[src/rtl/line_window_fetch_pkg.sv]
// Shared types and constants for the line window fetcher.
package line_window_fetch_pkg;
  localparam int ROW_WORDS = 24;
  localparam int ADDR_W    = 7;
  localparam int PIX_W     = 8;
  localparam int WORD_W    = 4 * PIX_W;
  localparam int COL_W     = 5;
  localparam int NUM_BANKS = 3;
  localparam int MEM_DEPTH = NUM_BANKS * ROW_WORDS;

  typedef enum logic [2:0] {
    ST_PACK,
    ST_WRITE,
    ST_RD0,
    ST_RD1,
    ST_CAP,
    ST_OUT
  } state_e;

  // Next bank in the 3-entry ring.
  function automatic logic [1:0] bank_inc(input logic [1:0] b);
    return (b == 2'(NUM_BANKS - 1)) ? 2'd0 : b + 2'd1;
  endfunction

  // Row-store address of a bank/column pair; max 71, fits ADDR_W without wrapping.
  function automatic logic [ADDR_W-1:0] bank_addr(input logic [1:0] b, input logic [COL_W-1:0] c);
    return ADDR_W'(b) * ADDR_W'(ROW_WORDS) + ADDR_W'(c);
  endfunction
endpackage

[src/rtl/line_window_fetch_if.sv]
// Pixel stream, row-store and window bus of the line window fetcher.
interface line_window_fetch_if;
  import line_window_fetch_pkg::*;

  logic              pix_valid;
  logic              pix_ready;
  logic              pix_sof;
  logic [PIX_W-1:0]  pix_data;
  logic              mem_write_en;
  logic [ADDR_W-1:0] mem_addr;
  logic [WORD_W-1:0] mem_wr_data;
  logic [WORD_W-1:0] mem_rd_data;
  logic              win_valid;
  logic              win_ready;
  logic [WORD_W-1:0] win_top;
  logic [WORD_W-1:0] win_mid;
  logic [WORD_W-1:0] win_bot;
  logic [COL_W-1:0]  win_col;
  logic              win_last;

  // Fetcher side.
  modport master (
    input  pix_valid, pix_sof, pix_data, mem_rd_data, win_ready,
    output pix_ready, mem_write_en, mem_addr, mem_wr_data,
           win_valid, win_top, win_mid, win_bot, win_col, win_last
  );

  // Environment side: pixel source, row store and window consumer.
  modport slave (
    output pix_valid, pix_sof, pix_data, mem_rd_data, win_ready,
    input  pix_ready, mem_write_en, mem_addr, mem_wr_data,
           win_valid, win_top, win_mid, win_bot, win_col, win_last
  );
endinterface

[src/rtl/line_window_fetch_packer.sv]
// Packs four little-endian pixels into one word; sof restarts the word.
module pixel_word_packer
  import line_window_fetch_pkg::*;
(
  input  logic              i_clk,
  input  logic              i_rst,
  input  logic              i_accept,
  input  logic              i_sof,
  input  logic [PIX_W-1:0]  i_pix,
  output logic [WORD_W-1:0] o_word,
  output logic              o_done
);
  logic [1:0]        r_cnt;
  logic [WORD_W-1:0] r_word;
  logic [1:0]        w_slot;

  // sof drops any partial word: the pixel lands in slot 0.
  assign w_slot = i_sof ? 2'd0 : r_cnt;
  assign o_done = i_accept && (w_slot == 2'd3);
  assign o_word = r_word;

  // Slot counter and byte lanes; counter wraps to 0 after the 4th pixel.
  always_ff @(posedge i_clk) begin
    if (i_rst) begin
      r_cnt  <= 2'd0;
      r_word <= '0;
    end else if (i_accept) begin
      r_cnt                        <= w_slot + 2'd1;
      r_word[w_slot*PIX_W +: PIX_W] <= i_pix;
    end
  end
endmodule

[src/rtl/line_window_fetch.sv]
// Row-buffer controller: packs pixels, stores words in a 3-bank ring and
// emits a top/mid/bot column once two earlier rows are present.
module line_window_fetch
  import line_window_fetch_pkg::*;
(
  input logic                 clk,
  input logic                 rst,
  line_window_fetch_if.master bus
);
  state_e            r_state, w_next;
  logic [COL_W-1:0]  r_col;
  logic [1:0]        r_bank_wr;
  logic [1:0]        r_rows;
  logic [WORD_W-1:0] r_win_top, r_win_mid, r_win_bot;

  logic              w_accept, w_done, w_we, w_advance, w_last;
  logic [ADDR_W-1:0] w_addr;
  logic [WORD_W-1:0] w_word;
  logic [1:0]        w_bank_top, w_bank_mid;

  assign w_accept   = bus.pix_valid && !rst && (r_state == ST_PACK);
  assign w_bank_top = bank_inc(r_bank_wr);
  assign w_bank_mid = bank_inc(w_bank_top);
  assign w_last     = (r_col == COL_W'(ROW_WORDS - 1));

  pixel_word_packer u_packer (
    .i_clk    (clk),
    .i_rst    (rst),
    .i_accept (w_accept),
    .i_sof    (bus.pix_sof),
    .i_pix    (bus.pix_data),
    .o_word   (w_word),
    .o_done   (w_done)
  );

  // State register.
  always_ff @(posedge clk) begin
    if (rst) r_state <= ST_PACK;
    else     r_state <= w_next;
  end

  // Next state, memory strobe/address and the advance-on-return-to-PACK pulse.
  always_comb begin
    w_next    = r_state;
    w_we      = 1'b0;
    w_addr    = '0;
    w_advance = 1'b0;
    case (r_state)
      ST_PACK:  if (w_done) w_next = ST_WRITE;
      ST_WRITE: begin
        w_we   = 1'b1;
        w_addr = bank_addr(r_bank_wr, r_col);
        if (r_rows == 2'd2) begin
          w_next = ST_RD0;
        end else begin
          w_next    = ST_PACK;
          w_advance = 1'b1;
        end
      end
      ST_RD0: begin
        w_addr = bank_addr(w_bank_top, r_col);
        w_next = ST_RD1;
      end
      ST_RD1: begin
        w_addr = bank_addr(w_bank_mid, r_col);
        w_next = ST_CAP;
      end
      ST_CAP:   w_next = ST_OUT;
      ST_OUT: begin
        if (bus.win_ready) begin
          w_next    = ST_PACK;
          w_advance = 1'b1;
        end
      end
      default:  w_next = ST_PACK;
    endcase
  end

  // Column / bank / filled-row counters; sof restarts the frame geometry.
  always_ff @(posedge clk) begin
    if (rst) begin
      r_col     <= '0;
      r_bank_wr <= 2'd0;
      r_rows    <= 2'd0;
    end else if (w_accept && bus.pix_sof) begin
      r_col     <= '0;
      r_bank_wr <= 2'd0;
      r_rows    <= 2'd0;
    end else if (w_advance) begin
      if (w_last) begin
        r_col     <= '0;
        r_bank_wr <= bank_inc(r_bank_wr);
        if (r_rows != 2'd2) r_rows <= r_rows + 2'd1;
      end else begin
        r_col <= r_col + COL_W'(1);
      end
    end
  end

  // Window words: bot from the packer, top/mid from the two row-store reads.
  always_ff @(posedge clk) begin
    if (rst) begin
      r_win_top <= '0;
      r_win_mid <= '0;
      r_win_bot <= '0;
    end else begin
      if (r_state == ST_WRITE) r_win_bot <= w_word;
      if (r_state == ST_RD1)   r_win_top <= bus.mem_rd_data;
      if (r_state == ST_CAP)   r_win_mid <= bus.mem_rd_data;
    end
  end

  // Output drive; everything is forced low while rst is asserted.
  always_comb begin
    bus.pix_ready    = !rst && (r_state == ST_PACK);
    bus.mem_write_en = !rst && w_we;
    bus.mem_addr     = rst ? '0 : w_addr;
    bus.mem_wr_data  = (!rst && w_we) ? w_word : '0;
    bus.win_valid    = !rst && (r_state == ST_OUT);
    bus.win_top      = rst ? '0 : r_win_top;
    bus.win_mid      = rst ? '0 : r_win_mid;
    bus.win_bot      = rst ? '0 : r_win_bot;
    bus.win_col      = rst ? '0 : r_col;
    bus.win_last     = !rst && w_last;
  end
endmodule

[src/flat_wrapper.sv]
// flat-port wrapper written by rule: the top's interface ports become plain ports
module line_window_fetch_flat import line_window_fetch_pkg::*;
  (clk, rst, bus_pix_valid, bus_pix_sof, bus_pix_data, bus_mem_rd_data, bus_win_ready, bus_pix_ready, bus_mem_write_en, bus_mem_addr, bus_mem_wr_data, bus_win_valid, bus_win_top, bus_win_mid, bus_win_bot, bus_win_col, bus_win_last);
  line_window_fetch_if bus_i ();
  input logic clk;
  input logic rst;
  input wire logic [$bits(bus_i.pix_valid)-1:0] bus_pix_valid;
  input wire logic [$bits(bus_i.pix_sof)-1:0] bus_pix_sof;
  input wire logic [$bits(bus_i.pix_data)-1:0] bus_pix_data;
  input wire logic [$bits(bus_i.mem_rd_data)-1:0] bus_mem_rd_data;
  input wire logic [$bits(bus_i.win_ready)-1:0] bus_win_ready;
  output wire logic [$bits(bus_i.pix_ready)-1:0] bus_pix_ready;
  output wire logic [$bits(bus_i.mem_write_en)-1:0] bus_mem_write_en;
  output wire logic [$bits(bus_i.mem_addr)-1:0] bus_mem_addr;
  output wire logic [$bits(bus_i.mem_wr_data)-1:0] bus_mem_wr_data;
  output wire logic [$bits(bus_i.win_valid)-1:0] bus_win_valid;
  output wire logic [$bits(bus_i.win_top)-1:0] bus_win_top;
  output wire logic [$bits(bus_i.win_mid)-1:0] bus_win_mid;
  output wire logic [$bits(bus_i.win_bot)-1:0] bus_win_bot;
  output wire logic [$bits(bus_i.win_col)-1:0] bus_win_col;
  output wire logic [$bits(bus_i.win_last)-1:0] bus_win_last;
  assign bus_i.pix_valid = bus_pix_valid;
  assign bus_i.pix_sof = bus_pix_sof;
  assign bus_i.pix_data = bus_pix_data;
  assign bus_i.mem_rd_data = bus_mem_rd_data;
  assign bus_i.win_ready = bus_win_ready;
  assign bus_pix_ready = bus_i.pix_ready;
  assign bus_mem_write_en = bus_i.mem_write_en;
  assign bus_mem_addr = bus_i.mem_addr;
  assign bus_mem_wr_data = bus_i.mem_wr_data;
  assign bus_win_valid = bus_i.win_valid;
  assign bus_win_top = bus_i.win_top;
  assign bus_win_mid = bus_i.win_mid;
  assign bus_win_bot = bus_i.win_bot;
  assign bus_win_col = bus_i.win_col;
  assign bus_win_last = bus_i.win_last;
  line_window_fetch u_core (.clk(clk), .rst(rst), .bus(bus_i));
endmodule
[config.mk]
export PLATFORM = ihp-sg13g2
export DESIGN_NAME = line_window_fetch_flat
export DESIGN_NICKNAME = d
export VERILOG_FILES = /design/src/rtl/line_window_fetch_pkg.sv /design/src/rtl/line_window_fetch_if.sv /design/src/rtl/line_window_fetch_packer.sv /design/src/rtl/line_window_fetch.sv /design/src/flat_wrapper.sv
export SDC_FILE = /design/constraint.sdc
export NUM_CORES = 1
export LEC_CHECK = 0
export ABC_AREA = 0
export BUFFER_PORTS_ARGS = -buffer_cell sg13g2_buf_4
export CORE_ASPECT_RATIO = 1.2
export CORE_MARGIN = 20
export CORE_UTILIZATION = 49
export DETAILED_ROUTE_END_ITERATION = 10
export HOLD_SLACK_MARGIN = 0.12
export PLACE_DENSITY_LB_ADDON = 0.2
export SKIP_CTS_REPAIR_TIMING = 1
export SYNTH_ARGS = -nofsm -noshare
export SYNTH_HDL_FRONTEND = slang
export SYNTH_SLANG_ARGS = --single-unit
[constraint.sdc]
create_clock -name clk -period 1 [get_ports clk]
set_input_delay 0.05 -clock clk [delete_from_list [all_inputs] [get_ports clk]]
set_output_delay 0.05 -clock clk [all_outputs]
set_load 0.05 [all_outputs]
=== Word level (Yosys, flattened, before mapping) ===
Index checks and enable logic that the tools add are counted.

* Flip-flop bits (word level): 142
* Input bits: 45
* Output and inout bits: 144
* Word-level logic and storage cells: 70

* Add/sub/neg operators: 9
* Multipliers: 3
* Eq/ne operators: 13
* Shifts and indexed selects: 2
* Multiplexer cells: 20
* Reductions and logical operators: 14

{| class="wikitable"
|+ Operators by type and width
! operator !! count
|-
| two-way mux 32 bit || 4
|-
| negator 5 -> 34 bit || 1
|-
| variable shift 8 x 34 -> 32 bit, first input constant || 1
|-
| indexed part select 8 x 34 -> 32 bit || 1
|-
| bitwise mux 32 bit || 1
|-
| adder 7 x 5 -> 7 bit || 3
|-
| one-hot mux 7 bit (3 select lines) || 1
|-
| one-hot mux 3 bit (6 select lines) || 1
|-
| multiplier 2 x 2 -> 4 bit, second input constant || 3
|-
| two-way mux 5 bit || 2
|-
| adder 2 x 1 -> 2 bit, second input constant || 4
|-
| equality test 2 bit, second input constant || 4
|-
| logical AND 1 bit || 8
|-
| two-way mux 2 bit || 4
|-
| two-way mux 7 bit || 1
|-
| equality test 3 x 2 -> 1 bit, second input constant || 2
|-
| equality test 3 bit, second input constant || 2
|-
| two-way mux 3 bit || 2
|-
| inequality test 2 bit, second input constant || 3
|-
| adder 5 x 1 -> 5 bit, second input constant || 1
|-
| equality test 5 bit, second input constant || 1
|-
| AND reduction 2 bit || 2
|-
| equality test 3 x 1 -> 1 bit, second input constant || 1
|-
| logical NOT 3 bit || 1
|-
| 5 further kinds || 7
|}

=== Logic depth before layout (Yosys ltp) ===
Gate-level depths: netlist of the first run.

* Depth after elaboration: 8
* Mapped depth: 8

=== By module ===
A second synthesis of the first run with hierarchy kept.

* Cells, all modules: 864
* Area, all modules: 13344.8 um2

{| class="wikitable"
|+ Modules (own cells, without submodules)
! module !! times used !! cells each !! area each (um2) !! seq. area each (um2)
|-
| line_window_fetch || 1 || 702 || 10372.8 || 5290.8
|-
| pixel_word_packer || 1 || 162 || 2971.9 || 1665.6
|}

=== Worst setup path before layout of the first run ===
No wires, ideal clock.

* Path kind: reg-to-reg
* Start: register u_core.r_state[2]
* End: register u_core.u_packer.r_word[24], in the netlist u_core.u_packer.o_word[24]
* Library setup time: 128 ps
* Arrival: 1378 ps
* Data required time: 872 ps
* Slack: -506 ps
* Stages on the path, launching flop included: 9
* Path buffers: 3
* Clock period less this slack: 1506 ps
* Cell sequence: dfrbpq_1 -> buf_8 -> nor4_2 -> and4_1 -> buf_8 -> and2_2 -> buf_8 -> nand2_2 -> a21oi_2

* Longest elaborated chain between the ends: 2

{| class="wikitable"
|+ Ends and longest elaborated chain
! what !! RTL line !! text
|-
| start: declaration || line_window_fetch.sv:10 || <nowiki>state_e r_state, w_next;</nowiki>
|-
| start signal: assignment || line_window_fetch.sv:39 || <nowiki>else r_state <= w_next;</nowiki>
|-
| logical NOT 3 bit || line_window_fetch.sv:21 || <nowiki>assign w_accept = bus.pix_valid && !rst && (r_state == ST_PACK);</nowiki>
|-
| logical AND 1 bit || line_window_fetch.sv:21 ||
|-
| end signal: indexed assignment || line_window_fetch_packer.sv:29 || <nowiki>r_word[w_slot*PIX_W +: PIX_W] <= i_pix;</nowiki>
|-
| end: declaration || line_window_fetch_packer.sv:14 || <nowiki>logic [WORD_W-1:0] r_word;</nowiki>
|}

Every way passes these cells.
A chain may end at the register's enable or synchronous reset.

=== Worst setup path after layout of the first run ===
* Start: register u_core.r_state[1]
* End: output bus_mem_addr[5]

* Longest elaborated chain between the ends: 3

{| class="wikitable"
|+ Ends and longest elaborated chain
! what !! RTL line !! text
|-
| equality test 3 x 2 -> 1 bit / equality test 3 x 1 -> 1 bit (equally long branches) || line_window_fetch.sv:48 || <nowiki>case (r_state)</nowiki>
|-
| one-hot mux 7 bit (3 select lines) * || line_window_fetch.sv:48 ||
|-
| two-way mux 7 bit * || line_window_fetch.sv:117 || <nowiki>bus.mem_addr = rst ? '0 : w_addr;</nowiki>
|-
| end: declaration || flat_wrapper.sv:14 || <nowiki>output wire logic [$bits(bus_i.mem_addr)-1:0] bus_mem_addr;</nowiki>
|}

Every way passes the cells marked *; elsewhere a longest branch is shown, timed or not.

==> results.yml, run 1 <==
global_route:
  grt_pass1_vias: 6991
  grt_use_total_pct: 9.75
  grt_pass1_wl_um: 46900
  gr-total-overflow: 0
  antenna_found_initial: 0
  grt_max_degree: 17
cells_and_area:
  drive_gt1_share_pct: 34.7
  fin_nets: 1400
  n_antenna_cell: 0
  syn_to_final_growth_pct: 64.3
  instances_no_fill: 1367
synthesis:
  syn_area_mm2: 0.0132
  synth.avg_cell_area_um2: 15.9
  synth_cell_types: 35
  synth_cells: 829
  ys_warn_count: 1
  synthFlopType: "dfrbpq_1"
  ys_ff_latch: 142
  ys_seq_area_share_pct: 52.7
die:
  io_pins: 189
  core.rowCount: 46
  die_w_um: 190
  die_h_um: 220
  core_mm2: 0.0260
  die-area_mm2: 0.0417
  num_tap_cells: 0
  initial_core_util_pct: 50.8
routing:
  drcViolationCount: 0
  vias_per_cell: 5.36
  routedWlPerCell_um: 26.2
  routed_wirelength_um: 35900
  vias: 7330
  detail_route.first_pass.iterations: 4
  final_antenna_net_count: 0
  drt-initial-drc-count: 363
setup_path:
  crit_path_start: "u_core.r_state[1]$_SDFFE_PP0P_"
  end_kind: "primary output"
  start_kind: "register"
  cp_cell_sequence: "buf_2, buf_1, nand2b_2, a21oi_2, a22oi_1, o21ai_1, mux2_2, buf_8"
  r2r-end: "u_core.r_rows[0]$_SDFFE_PP0P_"
  r2r-start: "u_core.r_state[1]$_SDFFE_PP0P_"
  worst-setup-path-type: "register to primary output"
  cp.required_ps: 950
  crit_path_end: "bus_mem_addr[5]"
  path_delay_family: "compound AO/OA/AOI/OAI gates"
  reg2reg_depth: 11
  cp_slowest_cell: "mux2_2"
  critPathMaxFanout: 6
  critical_path_buf_inv_count: 3
  path_depth: 8
  arrival_ps: 1490
  max_stage_delay_ps: 220
  r2r_slack_ps: -300
sta:
  fin_crit_ps: 1540
  rsz0062_at_grt: "yes"
  setup_viol: 279
  worst_slew_pin_slew_ps: 192
  maxSlewViolCount: 0
  setup_slack_ps: -544
  slew_headroom_pct: 92.4
  fin_crit_sh_pct: 154
  drv_fanout: 1
  timing.fmax_mhz: 648
  hold_slack_ps: 72.7
  hold_viol_final: 0
  clock_skew_ps: 10.4
clocking:
  clkLatencyLatePin_ps: 370
  path_clk_slew_ps: 30
  clock-root-buffer: "buf_8"
  cts.sink_count: 142
  cts_buffers: 49
  cts_buffer_depth: 3
  htree_num_levels: 5
  cts_tree: "built"
placed_design:
  dp_slack_ps: -196
  dp_cells: 1237
  io_buffers: 188
  dp_hpwl_um: 23400
  gp_congestion: 0.564
power:
  p_leak_uw: 0.517
  totalPowerFinal_uw: 15200
  ir_drop_uv: 14200
  p_per_area_mw_per_mm2: 701
job:
  cap_violations: 0
worst_hold_path:
  hold_path_class: "input port to register"
outcome:
  outcome: "complete, but fails checks"
  violations: "fanout limit, setup timing"
[flip-flops by register name, summed over array words and instances (netlist names)]
register	cells
u_core.r_win_top	32
u_core.r_bank_wr	2
u_core.r_win_mid	32
u_core.r_rows	2
u_core.u_packer.r_cnt	2
u_core.r_state	3
u_core.r_win_bot	32
u_core.u_packer.o_word	32
u_core.r_col	5
[final cells by class]
cell class,instances,area [um^2]
repair buffers,399,6110
clock buffers,49,1500
tie cells,142,1030
clock inverters,14,76.2
multi-input cells,616,5950
flip-flops and latches,142,6970
inverters,5,29.0
fillers,853,4280
[logic make-up (layout without fill, tap and decap cells)]
kind of cell / after synthesis / count (layout) / share of synthesized area (%)
AO/OA/AOI/OAI: 136 / 136 / 10.2
XOR/XNOR: 7 / 7 / 0.770
buffers and inverters: 70 / 467 / 4.63
flip-flops: 142 / 142 / 52.7
multiplexers: 18 / 18 / 2.48
other: 1 / 142 / 0.0550
AND/OR/NAND/NOR: 455 / 455 / 29.1
[synthesized netlist by cell type (all sizes together) (3+ instances only)]
cell type,n,area share (%)
mux2,18,2.5
a21oi,124,9.2
nand3,6,0.41
and2,42,2.9
or3,5,0.48
o21ai,5,0.34
nor2b,122,8.4
xnor2,4,0.44
and4,4,0.44
a21o,3,0.29
dfrbpq,142,53
xor2,3,0.33
nand2b,7,0.48
nor3,8,0.61
inv,5,0.21
nor2,16,0.88
buf,65,4.4
nand2,238,14
[stage by stage]
stage / setup TNS, ps / instance area, um^2 / util (%)
2_1_floorplan: -16050 / 14300 / -
3_3_place_gp: -15690 / 18000 / 69.2
3_5_place_dp: -21420 / 18000 / 69.2
4_1_cts: -40870 / 19500 / 75.3
5_1_grt: -89280 / 21700 / 83.5
6_report: -68730 / 21700 / 83.5
[per-layer routing]
metal	routed length, um	global-route usage, %
Metal5	0	0
Metal4	1290	0.289
Metal3	14400	15.0
Metal2	20200	24.8
[power by group]
group / internal (uW) / switching (uW)
Sequential: 7730 / 14.8
Clock: 4780 / 2080
Combinational: 287 / 296
Total: 12800 / 2390
[worst min path at each step]
stage | start | endpoint | slack, ps | cells after the start
after floorplan | bus_pix_data[2] | u_core.u_packer.o_word[10]$_SDFFE_PP0P_ | 150 | 2
after global placement | bus_mem_rd_data[6] | u_core.r_win_top[6]$_SDFFE_PP0P_ | 220 | 3
after detailed placement | bus_mem_rd_data[13] | u_core.r_win_mid[13]$_SDFFE_PP0P_ | 230 | 3
after CTS | bus_mem_rd_data[1] | u_core.r_win_top[1]$_SDFFE_PP0P_ | -170 | 3
after global routing | rst | u_core.u_packer.r_cnt[0]$_SDFFE_PP0P_ | 80 | 5
final | rst | u_core.u_packer.r_cnt[0]$_SDFFE_PP0P_ | 70 | 5
[tightest hold or removal path, delay by kind of cell]
| family | cells | cell delay [ps] |
|---|---|---|
| and+or+nand+nor | 2 | 100 |
| buffers and inverters | 2 | 170 |
| AOI/OAI and AO/OA | 1 | 90 |
[cell usage in the layout (no fill, tap or decap), drive strengths merged]
| cell | n |
|---|---|
| or3 | 5 |
| xor2 | 3 |
| dfrbpq | 142 |
| nand2 | 238 |
| nand3 | 6 |
| nor4 | 2 |
| inv | 19 |
| and4 | 4 |
| nand3b | 1 |
| a22oi | 2 |
| mux2 | 18 |
| tiehi | 142 |
| a221oi | 2 |
| nand2b | 7 |
| or2 | 1 |
| nand4 | 2 |
| xnor2 | 4 |
| nor2b | 122 |
| buf | 404 |
| o21ai | 5 |
| and2 | 42 |
| dlygate4sd3 | 44 |
| a21oi | 124 |
| or4 | 1 |
| nor3 | 8 |
| nor2 | 16 |
| a21o | 3 |
No activity file was read; power rests on OpenSTA's default activity.
==> inputs of run 2 (changes only) <==
--- a/config.mk
+++ b/config.mk
@@ -12,7 +12,7 @@
 export CORE_UTILIZATION = 49
 export DETAILED_ROUTE_END_ITERATION = 10
 export HOLD_SLACK_MARGIN = 0.12
-export PLACE_DENSITY_LB_ADDON = 0.2
+export PLACE_DENSITY = 0.85
 export SKIP_CTS_REPAIR_TIMING = 1
 export SYNTH_ARGS = -nofsm -noshare
 export SYNTH_HDL_FRONTEND = slang
==> results.yml, run 2 (same netlist as run 1, synthesis figures left out) <==
cells_and_area:
  syn_to_final_growth_pct: 65.2
  drive_gt1_share_pct: 35.0
  n_antenna_cell: 0
  fin_nets: 1401
  mostFrequentLayoutCells: "184 x nand2_1, 153 x buf_4, 142 x tiehi, 136 x dfrbpq_1, 128 x buf_8"
  layout.area.seq_mm2: 0.00697
  n_fill_cell: 777
  design_area_mm2: 0.0218
  multi_input_area_mm2: 0.00603
  mostFrequentLayoutCell: "nand2_1"
die:
  die_h_um: 220
  die_w_um: 190
  num_tap_cells: 0
  core.rowCount: 46
  initial_core_util_pct: 50.8
  io_pins: 189
  core_mm2: 0.0260
  die-area_mm2: 0.0417
sta:
  clock_skew_ps: 18.8
  setup_viol: 160
  slew_headroom_pct: 91.8
  setup_slack_ps: -497
  fin_crit_sh_pct: 150
  maxSlewViolCount: 0
  rsz0062_at_grt: "yes"
  fin_setup_tns_ps: -34570
  worst_slew_pin_slew_ps: 205
  drv_fanout: 1
  fin_crit_ps: 1500
  timing.fmax_mhz: 668
  hold_viol_final: 0
job:
  cap_violations: 0
power:
  totalPowerFinal_uw: 15300
  ir_drop_uv: 12500
  p_comb_share_pct: 3.9
  p_per_area_mw_per_mm2: 701
  pwr-share-seq_pct: 50.6
  intPower_uw: 12800
  switchingPower_uw: 2500
  p_leak_uw: 0.522
  clkPwrFrac_pct: 45.5
  switching_share_pct: 16.4
setup_path:
  start_kind: "register"
  arrival_ps: 1450
  worst-setup-path-type: "register to primary output"
  end_kind: "primary output"
  critPathMaxFanout: 5
  cp.required_ps: 950
routing:
  routed_wirelength_um: 39500
  vias: 7674
  vias_per_cell: 5.61
  detail_route.first_pass.iterations: 4
  drcViolationCount: 0
  routedWlPerCell_um: 28.9
  final_antenna_net_count: 0
  drt-initial-drc-count: 548
clocking:
  htree_num_levels: 5
  cts_tree: "built"
  clkLatencyLatePin_ps: 380
  cts_buffer_depth: 3
  cts.sink_count: 142
  clock-root-buffer: "buf_8"
  cts_buffers: 49
  path_clk_slew_ps: 30
outcome:
  violations: "fanout limit, setup timing"
  outcome: "complete, but fails checks"
worst_hold_path:
  hold_path_class: "input port to register"
global_route:
  grt_max_degree: 17
  grt_pass1_wl_um: 49500
  gr-total-overflow: 0
  antenna_found_initial: 0
  grt_pass1_vias: 7066
  grt_use_total_pct: 10.2
placed_design:
  dp_slack_ps: -180
  io_buffers: 188
  gp_congestion: 0.579
  dp_hpwl_um: 24300
  dpl_cell_area_mm2: 0.0180
-- run 2: area by class of cell --
cell class	instances	share of cell area, %
repair buffers	400	28.3
tie cells	142	4.73
clock buffers	49	6.90
multi-input cells	616	27.7
clock inverters	14	0.350
flip-flops and latches	142	32.0
inverters	5	0.133
-- run 2: final timing paths --
check	slack, ps	end	start	depth (start not counted)
worst min register to register	300	u_core.r_win_top[6]$_SDFFE_PP0P_	u_core.r_win_top[6]$_SDFFE_PP0P_	2
worst max register to register	-300	u_core.u_packer.o_word[20]$_SDFFE_PP0P_	u_core.r_state[2]$_SDFFE_PP0P_	7
worst min-delay path	140	u_core.r_win_mid[12]$_SDFFE_PP0P_	rst	5
worst max-delay path	-500	bus_mem_addr[5]	u_core.r_state[2]$_SDFFE_PP0P_	7
-- run 2: worst max-delay path, stage by stage (launching register included) --
cell and delay, ps:
dfrbpq_2 190, buf_8 80, nand2b_2 150, a21oi_2 100, a22oi_1 80, o21ai_1 160
mux2_2 220, buf_8 90
-- run 2: stage by stage --
stage | util, % | cells | hold WS, ps
after floorplan | - | 970 | 154
after global placement | 69.3 | 1242 | 220
after detailed placement | 69.3 | 1242 | 223
after CTS | 75.4 | 1305 | -167
after global routing | 84.0 | 1368 | 111
final | 84.0 | 1368 | 137
-- run 2: metal layers --
metal / routed length [um] / part of all wire [%] / global-route usage, % / up-vias
Metal1: - / - / - / 3720
Metal2: 21600 / 55 / 26.8 / 3652
Metal3: 15800 / 40 / 15.5 / 300
Metal4: 2010 / 5.1 / 0.0321 / 2
Metal5: 12 / 0.030 / 0 / -
-- run 2: power by group through the flow --
stage                     logic, uW  clock network [uW]  registers, uW
after floorplan                 194                   0           7800
after global placement          399                   0           7800
after detailed placement        404                   0           7800
after CTS                       410                6910           7740
after global routing            634                7230           7740
final                           592                6960           7740
==> inputs of run 3 (changes only) <==
--- a/config.mk
+++ b/config.mk
@@ -9,10 +9,10 @@
 export BUFFER_PORTS_ARGS = -buffer_cell sg13g2_buf_4
 export CORE_ASPECT_RATIO = 1.2
 export CORE_MARGIN = 20
-export CORE_UTILIZATION = 49
+export CORE_UTILIZATION = 40
 export DETAILED_ROUTE_END_ITERATION = 10
 export HOLD_SLACK_MARGIN = 0.12
-export PLACE_DENSITY = 0.85
+export PLACE_DENSITY = 0.72
 export SKIP_CTS_REPAIR_TIMING = 1
 export SYNTH_ARGS = -nofsm -noshare
 export SYNTH_HDL_FRONTEND = slang
==> results.yml, run 3 (same netlist as run 1, synthesis figures left out) <==
outcome:
  outcome: "complete, but fails checks"
  violations: "fanout limit, setup timing"
clocking:
  htree_num_levels: 5
  clkLatencyLatePin_ps: 370
  cts_tree: "built"
  path_clk_slew_ps: 30
  cts_buffers: 49
  cts.sink_count: 142
  cts_buffer_depth: 3
  clock-root-buffer: "buf_8"
die:
  core.rowCount: 51
  io_pins: 189
  die_h_um: 239
  initial_core_util_pct: 41.3
  num_tap_cells: 0
  die-area_mm2: 0.0492
  die_w_um: 206
  core_mm2: 0.0319
cells_and_area:
  mostFrequentLayoutCell: "nand2_1"
  n_antenna_cell: 0
  syn_to_final_growth_pct: 68.6
  instances_no_fill: 1365
  mostFrequentLayoutCells: "156 x nand2_1, 145 x buf_4, 142 x tiehi, 135 x dfrbpq_1, 124 x buf_8"
  fin_nets: 1398
  drive_gt1_share_pct: 38.5
routing:
  vias_per_cell: 5.16
  routedWlPerCell_um: 25.1
  drt-initial-drc-count: 324
  drcViolationCount: 0
  detail_route.first_pass.iterations: 4
  final_antenna_net_count: 0
  vias: 7050
  routed_wirelength_um: 34200
sta:
  rsz0062_at_grt: "yes"
  maxSlewViolCount: 0
  fin_setup_tns_ps: -32710
  worst_slew_pin_slew_ps: 207
  hold_viol_final: 0
  drv_fanout: 1
  timing.fmax_mhz: 664
  setup_viol: 175
  slew_headroom_pct: 91.7
  fin_crit_sh_pct: 151
  fin_crit_ps: 1510
  clock_skew_ps: 5.23
  setup_slack_ps: -505
placed_design:
  io_buffers: 188
  gp_congestion: 0.547
  dp_cells: 1240
  dp_hpwl_um: 24700
global_route:
  grt_pass1_wl_um: 47500
  grt_max_degree: 17
  antenna_found_initial: 0
  grt_use_total_pct: 8.37
  gr-total-overflow: 0
  grt_pass1_vias: 6935
power:
  p_leak_uw: 0.846
  p_per_area_mw_per_mm2: 681
  ir_drop_uv: 6380
setup_path:
  cp.required_ps: 950
  start_kind: "register"
  worst-setup-path-type: "register to primary output"
  critPathMaxFanout: 5
  end_kind: "primary output"
  arrival_ps: 1460
worst_hold_path:
  hold_path_class: "input port to register"
job:
  cap_violations: 0
[run 3: through the flow]
step | hold slack [ps] | util [%] | power, uW | area [um^2] | worst slack (ps)
floorplan | 154 | - | 7990 | 14300 | -501
global placement | 221 | 56.4 | 8190 | 18000 | -152
detailed placement | 227 | 56.4 | 8200 | 18000 | -199
CTS | -173 | 61.4 | 15000 | 19600 | -598
global route | 130 | 69.7 | 15500 | 22200 | -599
finish | 113 | 69.7 | 15100 | 22200 | -505
[run 3: area by class of cell]
| class | instances | area, um^2 |
|---|---|---|
| multi-input cells | 616 | 6230 |
| repair buffers | 397 | 6400 |
| flip-flops and latches | 142 | 6970 |
| clock buffers | 49 | 1500 |
| clock inverters | 14 | 76.2 |
| fillers | 1386 | 9680 |
| tie cells | 142 | 1030 |
| inverters | 5 | 29.0 |
[run 3: final timing paths]
check,start,endpoint,slack [ps],cells after the start
hold reg to reg,u_core.r_win_top[5]$_SDFFE_PP0P_,u_core.r_win_top[5]$_SDFFE_PP0P_,290,2
setup / recovery,u_core.r_state[2]$_SDFFE_PP0P_,bus_mem_addr[5],-510,7
hold / removal,rst,u_core.u_packer.r_cnt[0]$_SDFFE_PP0P_,110,4
setup reg to reg,u_core.r_state[1]$_SDFFE_PP0P_,u_core.u_packer.o_word[15]$_SDFFE_PP0P_,-300,8
[run 3: per-layer routing]
metal / up-vias / routed length, um / global-route usage (%) / share of wire, %
Metal2: 3215 / 18400 / 20.5 / 54
Metal5: - / 0 / 0 / 0
Metal4: 0 / 837 / 0.116 / 2.4
Metal3: 131 / 15000 / 13.6 / 44
Metal1: 3704 / - / - / -
[run 3: worst max-delay path, cell delays in order, from the launching register on]
cell,delay [ps]
dfrbpq_2,190
buf_8,80
nand2b_2,140
a21oi_2,110
nand4_1,150
o21ai_1,100
mux2_2,220
buf_8,90
[run 3: power by group]
group          switching, uW  internal [uW]  total [uW]
sequential              15.3           7730        7740
clock                   2060           4780        6840
combinational            291            274         565
